<file path="config.mk">
export PLATFORM = ihp-sg13g2
export DESIGN_NAME = samp_push_arbiter_flat
export DESIGN_NICKNAME = d
export VERILOG_FILES = /design/src/rtl/samp_push_arbiter_if.sv /design/src/rtl/samp_push_arbiter.sv /design/src/flat_wrapper.sv
export SDC_FILE = /design/constraint.sdc
export NUM_CORES = 1
export LEC_CHECK = 0
export BUFFER_PORTS_ARGS = -buffer_cell sg13g2_buf_2
export CORE_MARGIN = 20
export CORE_UTILIZATION = 46
export DETAILED_ROUTE_END_ITERATION = 7
export HOLD_SLACK_MARGIN = 0.02
export PLACE_DENSITY = 0.87
export SLEW_MARGIN = 20
export SYNTH_ARGS = -nofsm -noshare
export SYNTH_HDL_FRONTEND = slang
export SYNTH_SLANG_ARGS = --single-unit
</file>
<file path="constraint.sdc">
create_clock -name Clk -period 2.25 [get_ports Clk]
set_input_delay 0.225 -clock Clk [delete_from_list [all_inputs] [get_ports Clk]]
set_output_delay 0.225 -clock Clk [all_outputs]
set_load 0.005 [all_outputs]
</file>
<file path="src/rtl/samp_push_arbiter_if.sv">
// Push-side bundle between two sample producers, the arbiter and the I/Q FIFO.
// The arbiter takes the slave view; the producer/FIFO environment takes the master view.
interface samp_push_arbiter_if #(
  parameter int SAMP_W = 24
);
  logic              ReqA_Valid;
  logic [SAMP_W-1:0] ReqA_I;
  logic [SAMP_W-1:0] ReqA_Q;
  logic              ReqA_Ready;
  logic              ReqB_Valid;
  logic [SAMP_W-1:0] ReqB_I;
  logic [SAMP_W-1:0] ReqB_Q;
  logic              ReqB_Ready;
  logic              fifo_full;
  logic              PushIn;
  logic [SAMP_W-1:0] SampI;
  logic [SAMP_W-1:0] SampQ;
  logic              GrantSrc;

  modport master (
    output ReqA_Valid, ReqA_I, ReqA_Q,
    output ReqB_Valid, ReqB_I, ReqB_Q,
    output fifo_full,
    input  ReqA_Ready, ReqB_Ready,
    input  PushIn, SampI, SampQ, GrantSrc
  );

  modport slave (
    input  ReqA_Valid, ReqA_I, ReqA_Q,
    input  ReqB_Valid, ReqB_I, ReqB_Q,
    input  fifo_full,
    output ReqA_Ready, ReqB_Ready,
    output PushIn, SampI, SampQ, GrantSrc
  );
endinterface

</file>
<file path="src/rtl/samp_push_arbiter.sv">
// Two-source sticky round-robin arbiter in front of the I/Q FIFO push port, with a
// burst limit that forces a hand-over only when the other source is waiting.
module samp_push_arbiter #(
  parameter int SAMP_W    = 24,
  parameter int BURST_MAX = 4
) (
  input  logic                 Clk,
  input  logic                 Reset,
  samp_push_arbiter_if.slave   bus,
  output logic [15:0]          StallCnt
);

  localparam logic [1:0] IDLE  = 2'd0;
  localparam logic [1:0] OWN_A = 2'd1;
  localparam logic [1:0] OWN_B = 2'd2;

  localparam logic [3:0] BURST_LIM = 4'(BURST_MAX);

  // Saturating burst update; a change of owner restarts the burst at one.
  function automatic logic [3:0] burst_next(input logic [3:0] cnt, input logic same_src);
    logic [3:0] res;
    if (!same_src) begin
      res = 4'd1;
    end else if (cnt >= BURST_LIM) begin
      res = BURST_LIM;
    end else begin
      res = cnt + 4'd1;
    end
    return res;
  endfunction

  function automatic logic [15:0] sat_inc16(input logic [15:0] val);
    logic [15:0] res;
    if (val == 16'hFFFF) begin
      res = val;
    end else begin
      res = val + 16'd1;
    end
    return res;
  endfunction

  logic [1:0]  own_r;
  logic [1:0]  own_nxt_s;
  logic [3:0]  bcnt_r;
  logic [3:0]  bcnt_nxt_s;
  logic [15:0] stall_cnt_r;
  logic        gnt_a_s;
  logic        gnt_b_s;
  logic        xfer_s;
  logic        same_src_s;
  logic        stall_ev_s;

  // Grant selection from current ownership, burst count and the two valids.
  always_comb begin
    gnt_a_s = 1'b0;
    gnt_b_s = 1'b0;
    case (own_r)
      OWN_A: begin
        if (bus.ReqA_Valid && ((bcnt_r < BURST_LIM) || !bus.ReqB_Valid)) begin
          gnt_a_s = 1'b1;
        end else if (bus.ReqB_Valid) begin
          gnt_b_s = 1'b1;
        end else begin
          gnt_a_s = 1'b0;
          gnt_b_s = 1'b0;
        end
      end
      OWN_B: begin
        if (bus.ReqB_Valid && ((bcnt_r < BURST_LIM) || !bus.ReqA_Valid)) begin
          gnt_b_s = 1'b1;
        end else if (bus.ReqA_Valid) begin
          gnt_a_s = 1'b1;
        end else begin
          gnt_a_s = 1'b0;
          gnt_b_s = 1'b0;
        end
      end
      default: begin
        if (bus.ReqA_Valid) begin
          gnt_a_s = 1'b1;
        end else if (bus.ReqB_Valid) begin
          gnt_b_s = 1'b1;
        end else begin
          gnt_a_s = 1'b0;
          gnt_b_s = 1'b0;
        end
      end
    endcase
  end

  assign xfer_s     = (gnt_a_s | gnt_b_s) & ~bus.fifo_full;
  assign same_src_s = (gnt_a_s && (own_r == OWN_A)) || (gnt_b_s && (own_r == OWN_B));
  assign stall_ev_s = (bus.ReqA_Valid | bus.ReqB_Valid) & bus.fifo_full;

  assign bus.ReqA_Ready = gnt_a_s & ~bus.fifo_full;
  assign bus.ReqB_Ready = gnt_b_s & ~bus.fifo_full;
  assign bus.PushIn     = xfer_s;
  assign bus.GrantSrc   = gnt_b_s & ~bus.fifo_full;
  assign StallCnt       = stall_cnt_r;

  // Write-data mux: shows the granted source even while blocked, zero with no grant.
  always_comb begin
    bus.SampI = '0;
    bus.SampQ = '0;
    if (gnt_a_s) begin
      bus.SampI = bus.ReqA_I;
      bus.SampQ = bus.ReqA_Q;
    end else if (gnt_b_s) begin
      bus.SampI = bus.ReqB_I;
      bus.SampQ = bus.ReqB_Q;
    end else begin
      bus.SampI = '0;
      bus.SampQ = '0;
    end
  end

  // Ownership and burst update; a full FIFO with a pending request freezes both.
  always_comb begin
    own_nxt_s  = own_r;
    bcnt_nxt_s = bcnt_r;
    if (xfer_s) begin
      own_nxt_s  = gnt_b_s ? OWN_B : OWN_A;
      bcnt_nxt_s = burst_next(bcnt_r, same_src_s);
    end else if (!bus.ReqA_Valid && !bus.ReqB_Valid) begin
      own_nxt_s  = IDLE;
      bcnt_nxt_s = 4'd0;
    end else begin
      own_nxt_s  = own_r;
      bcnt_nxt_s = bcnt_r;
    end
  end

  // State registers and debug stall counter.
  always_ff @(posedge Clk or posedge Reset) begin
    if (Reset) begin
      own_r       <= IDLE;
      bcnt_r      <= 4'd0;
      stall_cnt_r <= 16'd0;
    end else begin
      own_r  <= own_nxt_s;
      bcnt_r <= bcnt_nxt_s;
      if (stall_ev_s) begin
        stall_cnt_r <= sat_inc16(stall_cnt_r);
      end else begin
        stall_cnt_r <= stall_cnt_r;
      end
    end
  end

endmodule

</file>
<file path="src/flat_wrapper.sv">
// flat-port wrapper written by rule: the top's interface ports become plain ports
module samp_push_arbiter_flat 
#(
  parameter int SAMP_W    = 24,
  parameter int BURST_MAX = 4
)
  (Clk, Reset, StallCnt, bus_ReqA_Valid, bus_ReqA_I, bus_ReqA_Q, bus_ReqB_Valid, bus_ReqB_I, bus_ReqB_Q, bus_fifo_full, bus_ReqA_Ready, bus_ReqB_Ready, bus_PushIn, bus_SampI, bus_SampQ, bus_GrantSrc);
  samp_push_arbiter_if #(.SAMP_W(SAMP_W)) bus_i ();
  input  logic Clk;
  input  logic Reset;
  output logic [15:0] StallCnt;
  input wire logic [$bits(bus_i.ReqA_Valid)-1:0] bus_ReqA_Valid;
  input wire logic [$bits(bus_i.ReqA_I)-1:0] bus_ReqA_I;
  input wire logic [$bits(bus_i.ReqA_Q)-1:0] bus_ReqA_Q;
  input wire logic [$bits(bus_i.ReqB_Valid)-1:0] bus_ReqB_Valid;
  input wire logic [$bits(bus_i.ReqB_I)-1:0] bus_ReqB_I;
  input wire logic [$bits(bus_i.ReqB_Q)-1:0] bus_ReqB_Q;
  input wire logic [$bits(bus_i.fifo_full)-1:0] bus_fifo_full;
  output wire logic [$bits(bus_i.ReqA_Ready)-1:0] bus_ReqA_Ready;
  output wire logic [$bits(bus_i.ReqB_Ready)-1:0] bus_ReqB_Ready;
  output wire logic [$bits(bus_i.PushIn)-1:0] bus_PushIn;
  output wire logic [$bits(bus_i.SampI)-1:0] bus_SampI;
  output wire logic [$bits(bus_i.SampQ)-1:0] bus_SampQ;
  output wire logic [$bits(bus_i.GrantSrc)-1:0] bus_GrantSrc;
  assign bus_i.ReqA_Valid = bus_ReqA_Valid;
  assign bus_i.ReqA_I = bus_ReqA_I;
  assign bus_i.ReqA_Q = bus_ReqA_Q;
  assign bus_i.ReqB_Valid = bus_ReqB_Valid;
  assign bus_i.ReqB_I = bus_ReqB_I;
  assign bus_i.ReqB_Q = bus_ReqB_Q;
  assign bus_i.fifo_full = bus_fifo_full;
  assign bus_ReqA_Ready = bus_i.ReqA_Ready;
  assign bus_ReqB_Ready = bus_i.ReqB_Ready;
  assign bus_PushIn = bus_i.PushIn;
  assign bus_SampI = bus_i.SampI;
  assign bus_SampQ = bus_i.SampQ;
  assign bus_GrantSrc = bus_i.GrantSrc;
  samp_push_arbiter #(.SAMP_W(SAMP_W), .BURST_MAX(BURST_MAX)) u_core (.Clk(Clk), .Reset(Reset), .bus(bus_i), .StallCnt(StallCnt));
endmodule
</file>
## Word level (Yosys, flattened, before mapping)

Index checks and enable logic that the tools add are counted.

- Word-level logic and storage cells: 50
- Register bits: 22
- Input bits: 101
- Output and inout port bits: 68

- Bitwise logic cells: 8
- Order comparisons: 2
- Multiplexer cells: 20
- Reduce and logical (&&, ||, !) cells: 12
- $add $sub $neg: 2
- Equal/unequal tests: 3

Operator list:

| operator | count |
|---|---|
| 24-bit two-way mux | 4 |
| 16-bit by 1-bit adder with 16-bit output, second input constant | 1 |
| 16-bit equality test, second input constant | 1 |
| 4-bit two-way mux | 4 |
| 1-bit two-way mux | 7 |
| 2-bit two-way mux | 3 |
| 1-bit logical AND | 5 |
| 4-bit by 1-bit adder with 4-bit output, second input constant | 1 |
| 1-bit bitwise AND | 4 |
| 4-bit by 3-bit greater-or-equal comparator with 1-bit output, second input constant | 1 |
| 4-bit by 3-bit < comparator with 1-bit output, second input constant | 1 |
| 1-bit one-hot mux with 2 select lines | 2 |
| 1-bit logical OR | 3 |
| 2-bit by 1-bit equality test with 1-bit output, second input constant | 1 |
| 2-bit equality test, second input constant | 1 |
| 1-bit logical NOT | 2 |
| 1-bit NOT | 2 |
| 1-bit OR | 2 |
| 2-bit AND reduction | 1 |
| 2-bit nonzero test | 1 |

## Logic depth before layout (Yosys ltp)

Gate-level depths: netlist of run 1.

- Word-level depth: 9
- Gate-level depth with buffers: 6
- Gate-level depth less buffers: 4

## Worst setup path after synthesis of run 1

Ideal clock, no wire load.

- Path kind: reg-to-output
- Start point: reg u_core.bcnt_r[2]
- End point: out bus_ReqB_Ready
- Path slack: 1.129 ns
- Buffers on the path: 2
- Data arrival time: 0.896 ns
- Cell stages (with the launch flop): 7
- Path through: dfrbpq_1 nor2_1 a221oi_1 buf_1 nand2b_1 nor2_1 buf_1

- Word-level cells in the longest chain between the ends: 6

Ends and longest elaborated chain:

| element | RTL line | RTL |
|---|---|---|
| start: declaration | samp_push_arbiter.sv:44 | `logic [3:0] bcnt_r;` |
| start signal: assignment | samp_push_arbiter.sv:141 | `bcnt_r <= bcnt_nxt_s;` |
| 4-bit by 3-bit < comparator with 1-bit output (*) | samp_push_arbiter.sv:59, samp_push_arbiter.sv:69 |  |
| 1-bit logical OR, on equally long branches | samp_push_arbiter.sv:69, samp_push_arbiter.sv:59 |  |
| 1-bit logical AND, on equally long branches | samp_push_arbiter.sv:69, samp_push_arbiter.sv:59 |  |
| 1-bit two-way mux, on equally long branches | samp_push_arbiter.sv:69, samp_push_arbiter.sv:59 |  |
| 1-bit one-hot mux with 2 select lines (*) | samp_push_arbiter.sv:57 | `case (own_r)` |
| 1-bit bitwise AND (*) | -- |  |
| end: declaration | flat_wrapper.sv:20 | `output wire logic [$bits(bus_i.ReqB_Ready)-1:0] bus_ReqB_Ready;` |

Every way passes the cells marked *; elsewhere a longest branch is shown, timed or not.

## Worst setup path in the final report of run 1

- Start point: reg u_core.bcnt_r[2]
- End point: out bus_SampQ[10]

- Word-level cells in the longest chain between the ends: 7

Ends and longest elaborated chain:

| element | RTL line | RTL |
|---|---|---|
| 4-bit by 3-bit < comparator with 1-bit output (*) | samp_push_arbiter.sv:59, samp_push_arbiter.sv:69 |  |
| 1-bit logical OR, on equally long branches | samp_push_arbiter.sv:69, samp_push_arbiter.sv:59 |  |
| 1-bit logical AND, on equally long branches | samp_push_arbiter.sv:69, samp_push_arbiter.sv:59 |  |
| 1-bit two-way mux, on equally long branches | samp_push_arbiter.sv:69, samp_push_arbiter.sv:59 |  |
| 1-bit one-hot mux with 2 select lines | samp_push_arbiter.sv:57 |  |
| 24-bit two-way mux | samp_push_arbiter.sv:108 | `end else if (gnt_b_s) begin` |
| 24-bit two-way mux (*) | samp_push_arbiter.sv:105 | `if (gnt_a_s) begin` |
| end: declaration | flat_wrapper.sv:23 | `output wire logic [$bits(bus_i.SampQ)-1:0] bus_SampQ;` |

Marked as above.

==> results of run 1 <==
-- Yosys cell counts --
| cell type | n |
|---|---|
| or2_1 | 1 |
| nand4_1 | 2 |
| buf_2 | 3 |
| a22oi_1 | 2 |
| xnor2_1 | 2 |
| nand2_1 | 14 |
| nor4_1 | 4 |
| nand2b_1 | 5 |
| buf_1 | 13 |
| nand3b_1 | 48 |
| and4_1 | 1 |
| xor2_1 | 5 |
| nor2_1 | 11 |
| a221oi_1 | 2 |
| nor3_2 | 1 |
| nor3_1 | 4 |
| buf_4 | 1 |
| nand2b_2 | 1 |
| and3_1 | 2 |
| buf_16 | 1 |
| or3_1 | 1 |
| inv_1 | 59 |
| o21ai_1 | 57 |
| a21oi_1 | 8 |
| dfrbpq_1 | 21 |
| nor4_2 | 3 |
| a21o_1 | 2 |
| mux2_1 | 4 |
| nand3_1 | 2 |
| nor2b_1 | 1 |
| and2_1 | 3 |
-- power by group through the flow --
stage,Combinational [W],Clock [W],Sequential [W]
after floorplan,0.000187,0,0.000664
after global placement,0.000391,0,0.000670
after detailed placement,0.000405,0,0.000674
after CTS,0.000406,0.000170,0.000668
after global routing,0.000441,0.000182,0.000675
final,0.000403,0.000166,0.000667
-- worst max path at each step --
stage,start,endpoint,slack (ns),cells past startpoint
6_report,u_core.bcnt_r[2],bus_SampQ[10],0.50,7
5_1_grt,u_core.bcnt_r[2],bus_SampQ[10],0.35,7
4_1_cts,u_core.bcnt_r[2],bus_SampQ[10],0.51,7
3_5_place_dp,u_core.bcnt_r[2],bus_SampQ[10],0.73,7
3_3_place_gp,u_core.bcnt_r[2],bus_SampQ[3],0.81,7
2_1_floorplan,u_core.bcnt_r[2],bus_ReqB_Ready,1.13,6
-- registers in the layout, summed over array words and instances (netlist names) --
| register | count |
|---|---|
| u_core.StallCnt | 16 |
| u_core.bcnt_r | 3 |
| u_core.own_r | 2 |
-- cells by family (layout without fill, tap and decap cells) --
kind of cell / Yosys count / in the layout / synth area share (%)
flip-flops: 21 / 21 / 29.2
AND/OR/NAND/NOR: 104 / 104 / 32.7
buffers and inverters: 77 / 258 / 14.3
XOR/XNOR: 7 / 7 / 2.89
multiplexers: 4 / 4 / 2.06
AO/OA/AOI/OAI: 71 / 71 / 18.9
-- final cells by class --
type	count	area share, %
clock inverter	3	0.318
inverter	59	6.25
clock buffer	5	1.41
multi-input combinational	186	38.7
sequential	21	20.0
timing repair buffer	191	33.2
-- metal layers --
metal / wire (µm) / part of all wire (%) / global-route usage (%) / vias up
Metal5: 0 / 0 / 0 / -
Metal4: 493 / 4.0 / 0 / 0
Metal3: 5160 / 42 / 14.0 / 85
Metal2: 6560 / 54 / 27.1 / 1198
Metal1: - / - / - / 1323
-- worst max-delay path: stages (launching register included) --
cell and delay (ns):
dfrbpq_1 0.26, nor2_1 0.08, a221oi_1 0.36, buf_1 0.22, buf_1 0.17, nand3b_1 0.11
o21ai_1 0.06, buf_2 0.09
-- metrics by stage --
step	hold WS (ns)	power [W]
detailed placement	0.283	0.00108
finish	0.220	0.00124
floorplan	0.274	0.000851
global placement	0.280	0.00106
global route	0.221	0.00130
CTS	0.213	0.00124
==> results.py, run 1 <==
metrics = {
    "clocking": {
        "ctsResizeCount": 0,
        "cts.clk_slew.worst_paths_ns": 0.04,
        "cts_hold_buf": 0,
        "cts_tree": "built",
        "htree_levels": 2,
        "clock_path_buffers": 2,
        "clock_sinks": 21,
        "cts_root_buf": "buf_4",
        "clock_latency_ns": 0.18,
        "cts_buffers": 5,
        "post-cts-setup-buffer-count": 0,
    },
    "power": {
        "pwr-share-comb_pct": 32.6,
        "leakage_nw": 167,
        "sw_frac_of_total_pct": 25.7,
        "max-vdd-ir-drop_uv": 6140,
        "internal_power_w": 0.000917,
        "power.density_mw_per_mm2": 241,
        "p_sw_w": 0.000318,
        "seq_power_share_pct": 53.9,
        "clock_power_share_pct": 13.4,
    },
    "critical_path": {
        "startpoint_type": "register",
        "r2r_cells": 4,
        "crit_arrival_ns": 1.53,
        "reg2reg_slack_ns": 0.94,
        "crit_path_max_fanout": 8,
        "criticalPathCategory": "register to primary output",
        "timing.rr.start": "u_core.StallCnt[0]",
        "required_ns": 2.03,
        "crit_path_end_kind": "primary output",
        "reg2reg_to": "u_core.StallCnt[14]",
    },
    "detailed_routing": {
        "wire_per_inst_um": 26.3,
        "drtIter0Drc": 166,
        "drtPass1Iterations": 4,
        "totalWireLength_mm": 12.2,
        "ant_nets": 0,
        "num_vias": 2606,
        "drc": 0,
        "vias_per_cell": 5.60,
    },
    "sta": {
        "drv_slew": 0,
        "setup_viol": 0,
        "max_freq_mhz": 570,
        "rsz0062_at_grt": "no",
        "relSlewSlack_pct": 84.9,
        "tns_ns": 0,
        "drv_fanout": 0,
        "finalHoldViolCount": 0,
        "min_period_ns": 1.75,
        "tightest_slew_ns": 0.380,
        "worst_slack_ns": 0.496,
        "fin_crit_sh_pct": 78.0,
        "clock_skew_ns": 0.00319,
    },
    "die": {
        "die_area_mm2": 0.0163,
        "die_w_um": 128,
        "n_tap_cell": 0,
        "pin_count": 169,
        "rows": 22,
        "die_h_um": 128,
        "core-area_mm2": 0.00722,
        "initial_core_util_pct": 48.7,
    },
    "global_route": {
        "first_global_vias": 2368,
        "grt_util_all_layers_pct": 9.85,
        "antenna_found_initial": 0,
        "grt_max_degree": 9,
        "grt_pass1_wl_mm": 17.5,
        "grt.overflow.total": 0,
    },
    "synthesis": {
        "yosys.area.top_type_share_pct": 29.2,
        "mappedNetlistArea_mm2": 0.00352,
        "yosys.area.top_type": "dfrbpq_1",
        "synth_nets": 385,
        "synthCells": 284,
        "syn_area_per_cell_um2": 12.4,
        "synth.area.top_cells": "dfrbpq_1, nand3b_1, o21ai_1, inv_1, nand2_1",
        "ys_seq_area_share_pct": 29.2,
        "yosys_warnings": 1,
        "synth_seq_cells": 21,
        "ys_types": 31,
    },
    "placed_design": {
        "dp_cells": 457,
        "placed_area_mm2": 0.00505,
        "routabilityCongestion": 0.555,
        "io_buffers": 168,
        "dp_hpwl_mm": 10.8,
        "place_ws_ns": 0.732,
    },
    "final_layout": {
        "antennaDiodeCount": 0,
        "layout-drive-gt1-share_pct": 38.5,
        "multi_input_area_mm2": 0.00199,
        "area_delta_synth_final_pct": 45.9,
        "fillCellCount": 352,
        "fin_cells": 465,
        "layout_common_cells": "buf_2, inv_1, o21ai_1",
        "final_util_pct": 71.1,
        "layout_commonest_cell": "buf_2",
        "fin_nets": 565,
        "fin_area_mm2": 0.00514,
        "seq_area_mm2": 0.00103,
    },
    "min_path": {
        "min_from": "bus_fifo_full",
        "min_to": "u_core.own_r[1]",
        "hp-class": "primary input to register",
        "min_delay_path_depth": 2,
    },
    "outcome": {
        "status": "finished clean",
    },
    "flow_run": {
        "cap_violations": 0,
    },
}
Power figures use the tool's default switching activity.
==> run 2: changes to the inputs <==
Settings changed: CORE_UTILIZATION 46 to 43, PLACE_DENSITY 0.87 to 0.82.
Clock period 2.25 ns to 1.77 ns, I/O delays scaled along.
==> run 2 against run 1 <==
- cell count rose by 1.1%
- combinational power is 28% higher
- sequential power increased by 27%
- clock power increased by 26%
- critical path depth did not move
- die area grew 4.8%
- critical endpoint is now bus_SampI[3]
- clock skew is 0.0011 ns higher
- highest routed layer unchanged
- non-clock buffer count increased by 5
- worst hold slack worse by 0.043 ns
- via count decreased by 3.2%
- first-iteration DRC count shrank 23%
- wire length shrank 4.4%
==> results.py, run 2 (synthesis results as in run 1) <==
metrics = {
    "sta": {
        "worst_slack_ns": 0.164,
        "finalHoldViolCount": 0,
        "fin_crit_sh_pct": 90.7,
        "drv_slew": 0,
        "min_period_ns": 1.61,
        "clock_skew_ns": 0.00426,
        "tns_ns": 0,
        "rsz0062_at_grt": "no",
        "setup_viol": 0,
        "max_freq_mhz": 623,
        "tightest_slew_ns": 0.344,
        "drv_fanout": 0,
        "relSlewSlack_pct": 86.3,
    },
    "detailed_routing": {
        "drc": 0,
        "vias_per_cell": 5.37,
        "num_vias": 2523,
        "routed.top_layer": "Metal4",
        "wl_metal2_mm": 6.27,
        "metal3_length_mm": 5.12,
        "wire_per_inst_um": 24.8,
        "drtIter0Drc": 127,
        "drtPass1Iterations": 4,
        "totalWireLength_mm": 11.7,
        "ant_nets": 0,
        "wl_metal4_um": 294,
    },
    "final_layout": {
        "layout_commonest_cell": "buf_2",
        "largest_reg_flops": 16,
        "area_delta_synth_final_pct": 46.5,
        "fin_nets": 570,
        "antennaDiodeCount": 0,
        "fin_area_mm2": 0.00516,
        "layout-drive-gt1-share_pct": 38.3,
        "layout_common_cells": "buf_2, inv_1, o21ai_1",
    },
    "placed_design": {
        "placed_area_mm2": 0.00507,
        "dp_hpwl_mm": 10.4,
        "routabilityCongestion": 0.660,
        "place_ws_ns": 0.371,
        "io_buffers": 168,
    },
    "critical_path": {
        "critPathSlowestCell": "a221oi_1",
        "required_ns": 1.59,
        "crit_top_cell": "buf_2",
        "crit_path_end_kind": "primary output",
        "crit_arrival_ns": 1.43,
        "criticalPathCategory": "register to primary output",
        "crit_path_max_fanout": 8,
        "slowest_delay_ns": 0.32,
        "startpoint_type": "register",
        "crit_path_cell_trace": "nor2_1, a221oi_1, buf_2, buf_1, nand3b_1, o21ai_1, buf_2",
    },
    "die": {
        "die_area_mm2": 0.0170,
        "core-area_mm2": 0.00785,
        "rows": 23,
        "initial_core_util_pct": 44.9,
        "die_h_um": 131,
        "die_w_um": 131,
        "n_tap_cell": 0,
        "pin_count": 169,
    },
    "clocking": {
        "cts_buffers": 5,
        "clock_path_buffers": 2,
        "cts_root_buf": "buf_4",
        "htree_levels": 2,
        "cts.clk_slew.worst_paths_ns": 0.04,
        "clock_sinks": 21,
        "cts_hold_buf": 0,
        "clock_latency_ns": 0.19,
        "cts_tree": "built",
    },
    "global_route": {
        "antenna_found_initial": 0,
        "first_global_vias": 2456,
        "grt_pass1_wl_mm": 17.2,
        "grt_max_degree": 9,
        "grt.overflow.total": 0,
        "grt_util_all_layers_pct": 9.00,
    },
    "power": {
        "max-vdd-ir-drop_uv": 3950,
        "leakage_nw": 197,
        "power.density_mw_per_mm2": 305,
        "finalPower_w": 0.00158,
    },
    "outcome": {
        "status": "finished clean",
    },
    "min_path": {
        "hp-class": "primary input to register",
    },
    "flow_run": {
        "cap_violations": 0,
    },
}
==> run 2: cell count changes in the layout (fill, tap and decap cells not counted), sizes merged <==
cell and change:
buf +5
==> run 2: timing repair <==
item / CTS / global route
endpoints found under the hold margin: 0 / 0
gates resized for setup: 0 / 0
endpoints found under the setup margin: 0 / 2
setup buffers: 0 / 0
==> run 2: power breakdown <==
group | switching [W] | internal, W
Combinational | 0.000236 | 0.000280
Clock | 0.000100 | 0.000109
Sequential | 0.0000715 | 0.000779
==> run 2: through the flow <==
step	std cells	hold WS, ns	util, %
3_5_place_dp	462	0.281	64.6
3_3_place_gp	462	0.281	64.6
5_1_grt	470	0.173	65.8
6_report	470	0.177	65.8
2_1_floorplan	284	0.258	-
4_1_cts	470	0.173	65.8
==> run 2: final timing paths <==
check                                   start                   to  slack (ns)  cells after the start
hold / removal                  bus_fifo_full      u_core.own_r[1]        0.18                      2
max in group asynchronous               Reset  u_core.StallCnt[14]        1.17                      3
hold reg to reg            u_core.StallCnt[9]   u_core.StallCnt[9]        0.29                      1
setup reg to reg           u_core.StallCnt[8]   u_core.StallCnt[6]        0.51                      4
setup / recovery             u_core.bcnt_r[2]         bus_SampI[3]        0.16                      7
min in group asynchronous               Reset      u_core.own_r[0]        0.31                      2
==> run 2: critical path, delay by kind of cell, from the launching register on <==
| family | cells | cell delay [ns] |
|---|---|---|
| buffers and inverters | 3 | 0.43 |
| AO/OA/AOI/OAI | 2 | 0.38 |
| flip-flops | 1 | 0.25 |
| AND/OR/NAND/NOR | 2 | 0.17 |
==> run 2: cell type report <==
| type | count | area (µm²) |
|---|---|---|
| repair buffers | 196 | 1730 |
| inverters | 59 | 321 |
| fillers | 431 | 2690 |
| multi-input cells | 186 | 1990 |
| flip-flops and latches | 21 | 1030 |
| clock buffers | 5 | 72.6 |
| clock inverters | 3 | 16.3 |
==> run 2: layer usage <==
metal / vias to the layer above / global-route usage [%]
Metal1: 1333 / -
Metal2: 1131 / 23.5
Metal3: 59 / 13.8
Metal4: 0 / 0
Metal5: - / 0
==> run 3: changes to the inputs <==
Settings changed: BUFFER_PORTS_ARGS -buffer_cell sg13g2_buf_2 to default, CORE_UTILIZATION 43 to 54, DONT_BUFFER_PORTS from default to 1, PLACE_DENSITY 0.82 to 0.7, RECOVER_POWER from default to 25, SETUP_SLACK_MARGIN from default to 0.4.
==> run 3 against run 2 <==
- worst setup slack better by 0.30 ns
- cell count is 35% lower
- clock skew hardly changed
- die area is 14% lower
- utilization is 4.7 points lower
- largest cell class unchanged
==> results.py, run 3 (synthesis results as in run 1) <==
metrics = {
    "sta": {
        "max_freq_mhz": 764,
        "fin_crit_sh_pct": 74.0,
        "drv_slew": 0,
        "tns_ns": 0,
        "finalHoldViolCount": 0,
        "relSlewSlack_pct": 87.9,
        "tightest_slew_ns": 0.303,
        "hold_slack_ns": 0.0801,
        "clock_skew_ns": 0.00385,
        "setup_viol": 0,
        "drv_fanout": 0,
        "min_period_ns": 1.31,
        "rsz0062_at_grt": "yes",
    },
    "critical_path": {
        "r2r_cells": 4,
        "critPathSlowestCell": "dfrbpq_2",
        "criticalPathCategory": "register to primary output",
        "crit_path_end_kind": "primary output",
        "crit_path_cell_trace": "nor2_1, a22oi_1, o21ai_1, buf_4, buf_1, o21ai_1",
        "crit_path_max_fanout": 6,
        "slowest_delay_ns": 0.21,
        "crit_top_cell": "o21ai_1",
        "reg2reg_slack_ns": 0.55,
        "crit_arrival_ns": 1.13,
        "required_ns": 1.59,
        "startpoint_type": "register",
    },
    "final_layout": {
        "area_delta_synth_final_pct": 5.05,
        "layout_common_cells": "inv_1, o21ai_1, nand3b_1",
        "final_util_pct": 61.0,
        "fin_cells": 305,
        "layout-drive-gt1-share_pct": 9.18,
        "fillCellCount": 349,
        "largest_reg_flops": 16,
        "layout_commonest_cell": "inv_1",
        "fin_nets": 405,
        "antennaDiodeCount": 0,
    },
    "die": {
        "rows": 20,
        "n_tap_cell": 0,
        "die_area_mm2": 0.0146,
        "die_w_um": 121,
        "core-area_mm2": 0.00606,
        "pin_count": 169,
        "initial_core_util_pct": 58.1,
        "die_h_um": 121,
    },
    "power": {
        "seq_power_share_pct": 62.8,
        "pwr-share-comb_pct": 21.6,
        "max-vdd-ir-drop_uv": 7460,
        "power.density_mw_per_mm2": 371,
        "clock_power_share_pct": 15.6,
        "p_sw_w": 0.000344,
        "leakage_nw": 160,
        "internal_power_w": 0.00103,
        "sw_frac_of_total_pct": 25.0,
    },
    "flow_run": {
        "cap_violations": 0,
    },
    "global_route": {
        "first_global_vias": 1729,
        "grt_util_all_layers_pct": 7.95,
        "grt_max_degree": 56,
        "grt_pass1_wl_mm": 12.7,
        "grt.overflow.total": 0,
        "antenna_found_initial": 0,
    },
    "detailed_routing": {
        "vias_per_cell": 6.21,
        "ant_nets": 0,
        "totalWireLength_mm": 9.39,
        "drtIter0Drc": 131,
        "num_vias": 1894,
        "wire_per_inst_um": 30.8,
        "drtPass1Iterations": 4,
        "drc": 0,
    },
    "min_path": {
        "hp-class": "primary input to register",
        "min_delay_path_depth": 1,
    },
    "placed_design": {
        "dp_hpwl_mm": 7.84,
        "dp_cells": 287,
        "routabilityCongestion": 0.516,
        "io_buffers": 0,
    },
    "clocking": {
        "clock_sinks": 21,
        "cts.clk_slew.worst_paths_ns": 0.04,
        "clock_path_buffers": 2,
        "cts_root_buf": "buf_4",
        "clock_latency_ns": 0.19,
        "cts_buffers": 5,
        "htree_levels": 2,
        "cts_tree": "built",
    },
    "outcome": {
        "status": "finished clean",
    },
}
[run 3: power by group through the flow]
stage / clock network, W / logic, W / registers (W)
2_1_floorplan: 0 / 0.000238 / 0.000844
3_3_place_gp: 0 / 0.000273 / 0.000873
3_5_place_dp: 0 / 0.000281 / 0.000874
4_1_cts: 0.000218 / 0.000287 / 0.000867
5_1_grt: 0.000236 / 0.000329 / 0.000880
6_report: 0.000214 / 0.000297 / 0.000863
[run 3: path summary, 6_finish.rpt]
check	start	to
setup / recovery	u_core.bcnt_r[2]	bus_SampI[6]
hold / removal	bus_fifo_full	u_core.own_r[1]
setup reg to reg	u_core.StallCnt[8]	u_core.StallCnt[4]
hold reg to reg	u_core.StallCnt[9]	u_core.StallCnt[9]
max in group asynchronous	Reset	u_core.StallCnt[11]
min in group asynchronous	Reset	u_core.StallCnt[3]
[run 3: timing repair]
item	in CTS	in global routing
pin swaps	2	2
setup buffers	4	6
hold endpoints to repair	0	0
hold buffers	0	0
resized for setup	6	13
endpoints found under the setup margin	48	51
[run 3: critical path, delay by kind of cell, from the launching register on]
kind / cells / cell delay [ns]
AOI/OAI and AO/OA: 3 / 0.36
buffers and inverters: 2 / 0.26
DFF: 1 / 0.21
and+or+nand+nor: 1 / 0.12
[run 3: cell type report]
cell class / instances / area (µm²) / share of cell area (%)
Timing Repair Buffer: 31 / 261 / 7.06
Clock inverter: 3 / 16.3 / 0.441
Clock buffer: 5 / 72.6 / 1.96
Sequential cell: 21 / 1030 / 28.0
Multi-Input combinational cell: 186 / 1990 / 53.9
Inverter: 59 / 321 / 8.68
[run 3: layer usage]
metal	up-vias	global-route usage, %	share of wire (%)	wire [µm]
Metal3	39	12.0	45	4180
Metal5	-	0	0	0
Metal4	0	0	2.1	200
Metal2	853	20.9	53	5010
Metal1	1002	-	-	-
[run 3: metrics by stage]
step | area [µm²] | setup WS [ns] | power, W
after floorplan | 3520 | 0.650 | 0.00108
after global placement | 3490 | 0.473 | 0.00115
after detailed placement | 3490 | 0.424 | 0.00116
after CTS | 3620 | 0.404 | 0.00137
after global routing | 3700 | 0.360 | 0.00144
final | 3700 | 0.461 | 0.00137
